--- src/rtl/mpmc10_pkg.sv ---
// Shared types and constants for the mpmc10 stream-cache fill path.
package mpmc10_pkg;

  localparam int LINES_PER_BLK = 64;
  localparam int LINE_SHIFT    = 4;

  typedef enum logic [2:0] {
    ST_IDLE  = 3'd0,
    ST_INV   = 3'd1,
    ST_FILL  = 3'd2,
    ST_DRAIN = 3'd3,
    ST_DONE  = 3'd4
  } fill_state_e;

  // Byte address of line 'off' inside 1 KiB block 'blk'.
  function automatic logic [31:0] line_adr(input logic [21:0] blk, input logic [5:0] off);
    return {blk, off, {LINE_SHIFT{1'b0}}};
  endfunction

endpackage

--- src/rtl/mpmc10_strm_fill.sv ---
// Stream read cache block refill engine: invalidates the target block,
// issues one read per line, and writes returning lines into the cache in
// request order so the last line (which sets tag/valid) lands last.
module mpmc10_strm_fill
  import mpmc10_pkg::*;
#(
  parameter int WID   = 256,
  parameter int LINES = LINES_PER_BLK
) (
  input  logic             clk,
  input  logic             rst,
  input  logic             miss,
  input  logic [31:0]      miss_adr,
  output logic             busy,
  output logic             done,
  output logic             mem_req,
  output logic [31:0]      mem_adr,
  input  logic             mem_ack,
  input  logic             mem_rvalid,
  input  logic [WID-1:0]   mem_rdat,
  output logic             wr,
  output logic [31:0]      wadr,
  output logic [WID-1:0]   wdat,
  output logic             inv
);

  localparam logic [6:0] LAST_REQ = 7'(LINES - 1);
  localparam logic [6:0] FULL_CNT = 7'(LINES);

  fill_state_e    state_q, state_d;
  logic [21:0]    blk_q, blk_d;
  logic [6:0]     req_cnt_q, req_cnt_d;
  logic [6:0]     rsp_cnt_q, rsp_cnt_d;
  logic           inv_q, inv_d;
  logic           wr_q, wr_d;
  logic [31:0]    wadr_q, wadr_d;
  logic [WID-1:0] wdat_q, wdat_d;

  logic start_s;
  logic accept_s;
  logic take_s;
  logic unused_adr_bits_s;

  // Only the block number of the missing address matters.
  assign unused_adr_bits_s = ^miss_adr[9:0];

  assign start_s  = (state_q == ST_IDLE) && miss;
  assign accept_s = (state_q == ST_FILL) && mem_ack;
  assign take_s   = ((state_q == ST_FILL) || (state_q == ST_DRAIN)) && mem_rvalid
                    && (rsp_cnt_q < FULL_CNT);

  // FSM state register.
  always_ff @(posedge clk or posedge rst) begin
    if (rst) begin
      state_q <= ST_IDLE;
    end else begin
      state_q <= state_d;
    end
  end

  // FSM next-state: DONE is entered only once every line has been written.
  always_comb begin
    state_d = state_q;
    case (state_q)
      ST_IDLE: begin
        if (start_s) state_d = ST_INV;
        else         state_d = ST_IDLE;
      end
      ST_INV:  state_d = ST_FILL;
      ST_FILL: begin
        if (accept_s && (req_cnt_q == LAST_REQ)) state_d = ST_DRAIN;
        else                                     state_d = ST_FILL;
      end
      ST_DRAIN: begin
        if (rsp_cnt_q == FULL_CNT) state_d = ST_DONE;
        else                       state_d = ST_DRAIN;
      end
      ST_DONE: state_d = ST_IDLE;
      default: state_d = ST_IDLE;
    endcase
  end

  // Datapath next-state: block latch, saturating counters, cache write port.
  always_comb begin
    blk_d     = blk_q;
    req_cnt_d = req_cnt_q;
    rsp_cnt_d = rsp_cnt_q;
    inv_d     = 1'b0;
    wr_d      = 1'b0;
    wadr_d    = wadr_q;
    wdat_d    = wdat_q;
    if (start_s) begin
      blk_d     = miss_adr[31:10];
      req_cnt_d = 7'd0;
      rsp_cnt_d = 7'd0;
      inv_d     = 1'b1;
      wadr_d    = line_adr(miss_adr[31:10], 6'h00);
    end else begin
      if (accept_s && (req_cnt_q < FULL_CNT)) req_cnt_d = req_cnt_q + 7'd1;
      else                                     req_cnt_d = req_cnt_q;
      if (take_s) begin
        wr_d      = 1'b1;
        wdat_d    = mem_rdat;
        wadr_d    = line_adr(blk_q, rsp_cnt_q[5:0]);
        rsp_cnt_d = rsp_cnt_q + 7'd1;
      end else begin
        wr_d      = 1'b0;
      end
    end
  end

  // Datapath registers; reset abandons any fill in progress.
  always_ff @(posedge clk or posedge rst) begin
    if (rst) begin
      blk_q     <= 22'd0;
      req_cnt_q <= 7'd0;
      rsp_cnt_q <= 7'd0;
      inv_q     <= 1'b0;
      wr_q      <= 1'b0;
      wadr_q    <= 32'd0;
      wdat_q    <= {WID{1'b0}};
    end else begin
      blk_q     <= blk_d;
      req_cnt_q <= req_cnt_d;
      rsp_cnt_q <= rsp_cnt_d;
      inv_q     <= inv_d;
      wr_q      <= wr_d;
      wadr_q    <= wadr_d;
      wdat_q    <= wdat_d;
    end
  end

  assign busy    = (state_q != ST_IDLE);
  assign done    = (state_q == ST_DONE);
  assign mem_req = (state_q == ST_FILL);
  assign mem_adr = (state_q == ST_FILL) ? line_adr(blk_q, req_cnt_q[5:0]) : 32'd0;
  assign inv     = inv_q;
  assign wr      = wr_q;
  assign wadr    = wadr_q;
  assign wdat    = wdat_q;

endmodule

--- config.mk ---
export PLATFORM = asap7
export DESIGN_NAME = mpmc10_strm_fill
export DESIGN_NICKNAME = d
export VERILOG_FILES = /design/src/rtl/mpmc10_pkg.sv /design/src/rtl/mpmc10_strm_fill.sv
export SDC_FILE = /design/constraint.sdc
export NUM_CORES = 1
export LEC_CHECK = 0
export ABC_CLOCK_PERIOD_IN_PS = 2570
export CAP_MARGIN = 20
export CELL_PAD_IN_SITES_DETAIL_PLACEMENT = 2
export CELL_PAD_IN_SITES_GLOBAL_PLACEMENT = 2
export CORE_ASPECT_RATIO = 0.5
export CORE_UTILIZATION = 43
export CORNER = TC
export DETAILED_ROUTE_END_ITERATION = 12
export DONT_BUFFER_PORTS = 1
export PLACE_DENSITY_LB_ADDON = 0.1
export REMOVE_ABC_BUFFERS = 1
export SLEW_MARGIN = 10
export SYNTH_ARGS = -nofsm -noshare
export SYNTH_HDL_FRONTEND = slang
export SYNTH_SLANG_ARGS = --single-unit
--- constraint.sdc ---
# times in ps, capacitances in fF
create_clock -name clk -period 2570 [get_ports clk]
set_input_delay 257 -clock clk [delete_from_list [all_inputs] [get_ports clk]]
set_output_delay 257 -clock clk [all_outputs]
set_load 2 [all_outputs]
==> results of run 1 <==
stage by stage:
step | utilization [%] | power, mW | setup WS, ps | instances
global placement | 45.94 | 0.1557 | 1903 | 1863
floorplan | - | 0.1534 | 654.2 | 1708
detailed placement | 45.94 | 0.1561 | 1902 | 1863
CTS | 47.34 | 0.2616 | 1802 | 1892
global route | 47.61 | 0.2674 | 1784 | 1895
finish | 47.61 | 0.2597 | 1808 | 1895
sequential cells by signal, summed over array words and instances (netlist names):
name,cells
wdat,256
blk_q,22
wadr,28
rsp_cnt_q,7
state_q,3
req_cnt_q,7
wr,1
inv,1
cell usage after synthesis:
master / count / area [µm²]
AND2x2: 3 / 0.2624
AND3x1: 31 / 2.712
AND3x2: 2 / 0.2041
AND4x1: 5 / 0.5103
AND5x1: 24 / 2.799
AO21x1: 27 / 2.362
AO21x2: 1 / 0.1021
AOI21x1: 25 / 2.916
BUFx2: 33 / 2.406
BUFx3: 54 / 4.724
BUFx4f: 5 / 0.5832
BUFx6f: 6 / 0.8748
DFFASRHQNx1: 325 / 123.2
INVx1: 301 / 13.17
INVx2: 1 / 0.05832
INVx3: 1 / 0.07290
NAND2x1: 28 / 2.449
NAND2x2: 1 / 0.1458
NAND3x1: 1 / 0.1604
NOR2x1: 31 / 2.712
OA211x2: 3 / 0.3499
OA21x2: 280 / 28.58
OAI21x1: 9 / 1.050
OR2x2: 259 / 22.66
OR3x1: 8 / 0.6998
OR4x1: 6 / 0.6124
OR5x1: 2 / 0.2333
TIEHIx1: 1 / 0.04374
TIELOx1: 1 / 0.04374
XNOR2x2: 1 / 0.1604
power breakdown:
part           switching (mW)  internal [mW]  total (mW)
sequential            0.00272          0.123       0.125
clock                  0.0518         0.0545       0.106
combinational          0.0194        0.00855      0.0281
area by class of cell:
cell class / count / share of cell area, %
sequential: 325 / 52.13
multi-input combinational: 747 / 30.33
tie: 333 / 6.163
inverter: 303 / 5.664
clock buffer: 27 / 2.826
tap: 146 / 1.801
timing repair buffer: 12 / 0.9624
clock inverter: 2 / 0.1234
path summary, 6_finish.rpt:
check	endpoint	slack [ps]	cells past startpoint
worst min register to register	req_cnt_q[6]	65	1
worst min-delay path	req_cnt_q[6]	65	1
max in group asynchronous	wdat[73]	2040	3
worst max-delay path	mem_adr[31]	1808	4
worst max register to register	rsp_cnt_q[5]	1910	7
min in group asynchronous	wdat[31]	166	1
logic make-up (layout without fill, tap and decap cells):
| kind of cell | after synthesis | after routing | share of synthesized area, % |
|---|---|---|---|
| AOI/OAI and AO/OA | 345 | 345 | 16.30 |
| buffers and inverters | 401 | 344 | 10.09 |
| and+or+nand+nor | 401 | 401 | 16.67 |
| DFF | 325 | 325 | 56.81 |
| other | 2 | 333 | 0.04034 |
| xor gates and xnor gates | 1 | 1 | 0.07396 |
cells in the final DEF, fill, tap and decap left out, drive strengths merged:
master,instances
OR4,6
OAI21,9
OR5,2
OA21,280
OR3,8
BUF,39
OA211,3
TIEHI,325
AND5,24
AND3,33
TIELO,8
AO21,28
NAND3,1
AND4,5
INV,305
OR2,259
XNOR2,1
NOR2,31
DFFASRHQN,325
NAND2,29
AOI21,25
AND2,3
metal layers:
| layer | vias up | track usage (%) | part of all wire [%] |
|---|---|---|---|
| M1 | 4716 | - | - |
| M2 | 7647 | 19.41 | 29 |
| M3 | 986 | 23.35 | 47 |
| M4 | 619 | 4.450 | 9.0 |
| M5 | 6 | 9.161 | 16 |
| M6 | 0 | 0 | 0 |
| M7 | - | 0 | 0 |
==> flow_summary.ini, run 1 <==
[worst_hold_path]
hp-class = reg -> reg
hold_start = req_cnt_q[6]

[sta]
hold_ws_ps = 65.42
setup_viol = 0
finalCritPeriodShare_pct = 29.67
timing.setup.tns_ps = 0
slew_headroom_pct = 22.16
rsz0062_at_grt = false
finalHoldViolCount = 0
skew_ps = 8.630
worstMarginPinSlew_ps = 249.1
slew_violations = 0
post-route-min-period_ps = 762.4
max_freq_mhz = 1312

[floorplan]
dieWidth_um = 33.76
start_util_pct = 43.68
rows = 58
dieHeight_um = 17.88
die_area_um2 = 603.6
io_pins = 618
core_area_um2 = 496.4

[synthesis]
synth_cell_types = 30
ys_seq_area_share_pct = 56.81
ys_ff_latch = 325
yosys_warnings = 1
syn_area_per_cell_um2 = 0.1470
syn-instance-count = 1475
netlist_area_um2 = 216.8

[setup_path]
crit_path_cell_trace = INVx1 > NAND2x1 > BUFx3 > NOR2x1
critical-path-max-stage-delay_ps = 130
worst-setup-path-type = reg -> out
critPathCaptureType = output port
critPathBufInv = 2
slowest_stage = NAND2x1
critPathRequiredTime_ps = 2313
r2r-start = state_q[2]
cp_max_fo = 29
critPathTopFamily = simple AND/OR/NAND/NOR gates
worstSetupStartpointType = register
startpoint = state_q[1]
worstPathArrival_ps = 505

[routing]
vias = 13970
drt_pre_antenna_iters = 4
routed-wl-m3_um = 2770
post_drt_via_cell_ratio = 7.374
detail_route.wirelength_um = 5917
detail-route-antenna-nets = 0
routedWlPerCell_um = 3.122
route.detailed.drc = 0
drt_iter0_markers = 264
wl_m4_um = 530
wl_m2_um = 1690

[clock_network]
htreeDepth = 1
cts_setup_buffers = 0
cts-root-buf = BUFx8
ctsResizeCount = 0
clk_pin_slew_ps = 17
clk_latency_ps = 88
hold_buffers = 0
cts.path.max_buffers = 3
cts_buffers = 18
cts.sinks = 325
cts_tree = built

[finish]
final_layout_size_suffix_gt1_share_pct = 33.96
multiInputGateArea_um2 = 71.68
nets = 2033
nFillCells = 3119
syn2layout_area_growth_pct = 8.983
antenna_cells = 0
regArea_um2 = 123.2
finalInstanceArea_um2 = 236.3

[run]
maxCapViolCount = 0

[placed_design]
dp_hpwl_um = 4346
postPlaceCellArea_um2 = 228.0
numPortBuffers = 0
gp_congestion = 0.5874

[grt]
grt_pass1_vias = 13870
track_usage_pct = 11.35
grt_pass1_wl_um = 8578
grt_start_max_net_pins = 214
grt_overflow = 0

[power]
power_density_nw_per_um2 = 1099
p_leak_nw = 175.6
peakVddDrop_uv = 524.6

[status]
run_status = finished clean
(Power assumes the default switching activity.)
==> run 2, diff against run 1 <==
ABC_AREA = 1   (was default)
ABC_CLOCK_PERIOD_IN_PS = 770   (was 2570)
CORE_UTILIZATION = 39   (was 43)
clock period = 770 ps   (was 2570 ps; I/O delays follow)
==> flow_summary.ini, run 2 <==
[clock_network]
clk_latency_ps = 88
cts_buffers = 18
cts_tree = built
clk_pin_slew_ps = 22
cts.path.max_buffers = 3
htreeDepth = 1
cts.sinks = 325
cts-root-buf = BUFx8

[sta]
post-route-min-period_ps = 467.9
setup_viol = 0
skew_ps = 9.081
finalCritPeriodShare_pct = 60.77
worstMarginPinSlew_ps = 260.0
slew_headroom_pct = 18.74
rsz0062_at_grt = false
finalHoldViolCount = 0
setup_ws_ps = 302.1
slew_violations = 0
max_freq_mhz = 2137

[finish]
multiInputGateArea_um2 = 69.23
regArea_um2 = 123.2
antenna_cells = 0
layout_common_cells = INVx1 (345), DFFASRHQNx1 (325), TIEHIx1 (325)
largest_reg_flops = 256
syn2layout_area_growth_pct = 20.73
nFillCells = 3547
final_common_cell = INVx1
fin_util_pct = 47.42
final_layout_size_suffix_gt1_share_pct = 18.32
nets = 2384
finalInstanceArea_um2 = 258.5

[power]
p_leak_nw = 151.3
peakVddDrop_uv = 2859
fin_total_pwr_mw = 2.220
power_density_nw_per_um2 = 8588

[grt]
grt_pass1_wl_um = 8916
grt_start_max_net_pins = 140
gr-usage-m4_pct = 2.876
track_usage_pct = 10.87
grt_overflow = 0
grt.m2_usage_pct = 18.55
gr-usage-m3_pct = 26.00
grt_pass1_vias = 15390
busiest_layer = M3

[floorplan]
core_area_um2 = 545.2
die_area_um2 = 652.5
io_pins = 618
rows = 61
dieWidth_um = 35.14
start_util_pct = 39.27
dieHeight_um = 18.57

[synthesis]
syn_area_per_cell_um2 = 0.1413
synthFlopType = DFFASRHQNx1
synth_top_area_share_pct = 57.54
ys_ff_latch = 325
synthArstFlopShare_pct = 100.0
ys_seq_area_share_pct = 57.54
yosys_warnings = 1
synth_cell_types = 26
synthMostInstantiatedCell = INVx1
syn-instance-count = 1515
netlist_area_um2 = 214.1
synth_commonest_cells = INVx1 (346), DFFASRHQNx1 (325), NOR2x1 (295)
yosysTopAreaCell = DFFASRHQNx1
synth_top_cells_by_area = DFFASRHQNx1 (58%), NOR2x1 (12%), AO21x1 (12%)

[setup_path]
critPathRequiredTime_ps = 839
worstSetupStartpointType = register
cp_max_fo = 34
worstPathArrival_ps = 537
worst-setup-path-type = reg -> reg
critPathCaptureType = register

[placed_design]
postPlaceCellArea_um2 = 228.2
post-place-ws_ps = 314.6
dp_hpwl_um = 4294
gp_congestion = 0.5719
numPortBuffers = 0

[routing]
detail_route.wirelength_um = 6127
vias = 15030
post_drt_via_cell_ratio = 6.667
drt_iter0_markers = 329
drt_pre_antenna_iters = 4
routedWlPerCell_um = 2.718
route.detailed.drc = 0
detail-route-antenna-nets = 0

[run]
maxCapViolCount = 0

[worst_hold_path]
hp-class = in -> reg

[status]
run_status = finished clean
[run 2: final timing paths]
path / start / endpoint / slack, ps / depth (start not counted)
worst max-delay path: state_q[2] / wadr[21] / 302 / 8
min in group asynchronous: rst / wdat[126] / 5 / 2
worst min-delay path: mem_rdat[84] / wdat[84] / 4 / 2
max in group asynchronous: rst / wdat[202] / 570 / 4
worst max register to register: state_q[2] / wadr[21] / 302 / 8
worst min register to register: wadr[5] / wadr[5] / 56 / 1
[run 2: power by group]
group | total (mW) | switching [mW] | internal [mW] | leakage, nW
clock network | 0.356 | 0.176 | 0.180 | 10.5
logic | 0.888 | 0.553 | 0.335 | 85.0
registers | 0.976 | 0.174 | 0.802 | 55.8
[run 2: routing by layer]
layer  share of wire, %  wire (µm)  vias up
M7                    0          0        -
M6                    0          0        0
M5                   10        630        0
M4                  6.7        409      559
M3                   54       3330      984
M2                   29       1757     8176
M1                    -          -     5308
[run 2: logic make-up after synthesis]
group | count (synthesis) | synth area share [%]
compound gates | 349 | 15.21
flops | 325 | 57.54
buf+inv | 431 | 10.09
simple gates | 407 | 17.04
xor+xnor | 1 | 0.07490
other cells | 2 | 0.04086
[run 2: per-stage QoR]
stage,hold slack [ps],setup TNS [ps],instances
finish,4.013,0,2254
global route,0.06469,0,2254
CTS,0.02072,0,2239
detailed placement,57.11,0,1926
global placement,56.51,0,1926
floorplan,54.30,-391287,1762
[run 2: repair_timing]
item	CTS	global route
hold buffers	283	11
endpoints found under the setup margin	0	0
hold endpoints to repair	322	11
gates resized for setup	0	0
setup buffers	0	0
[run 2: worst max-delay path, stage by stage (launching register included)]
cell and delay, ps:
DFFASRHQNx1 77, INVx1 29, NOR2x2 66, NAND2x2 19
BUFx3 68, NAND2x2 34, BUFx3 70, OAI21x1 30
NAND2x1 17
[run 2: final cells by class]
cell class / count / share of cell area (%)
clock inverter: 4 / 0.2200
tie: 333 / 5.635
inverter: 347 / 5.900
sequential: 325 / 47.66
tap: 153 / 1.726
timing repair buffer: 309 / 9.543
multi-input combinational: 757 / 26.78
clock buffer: 26 / 2.538
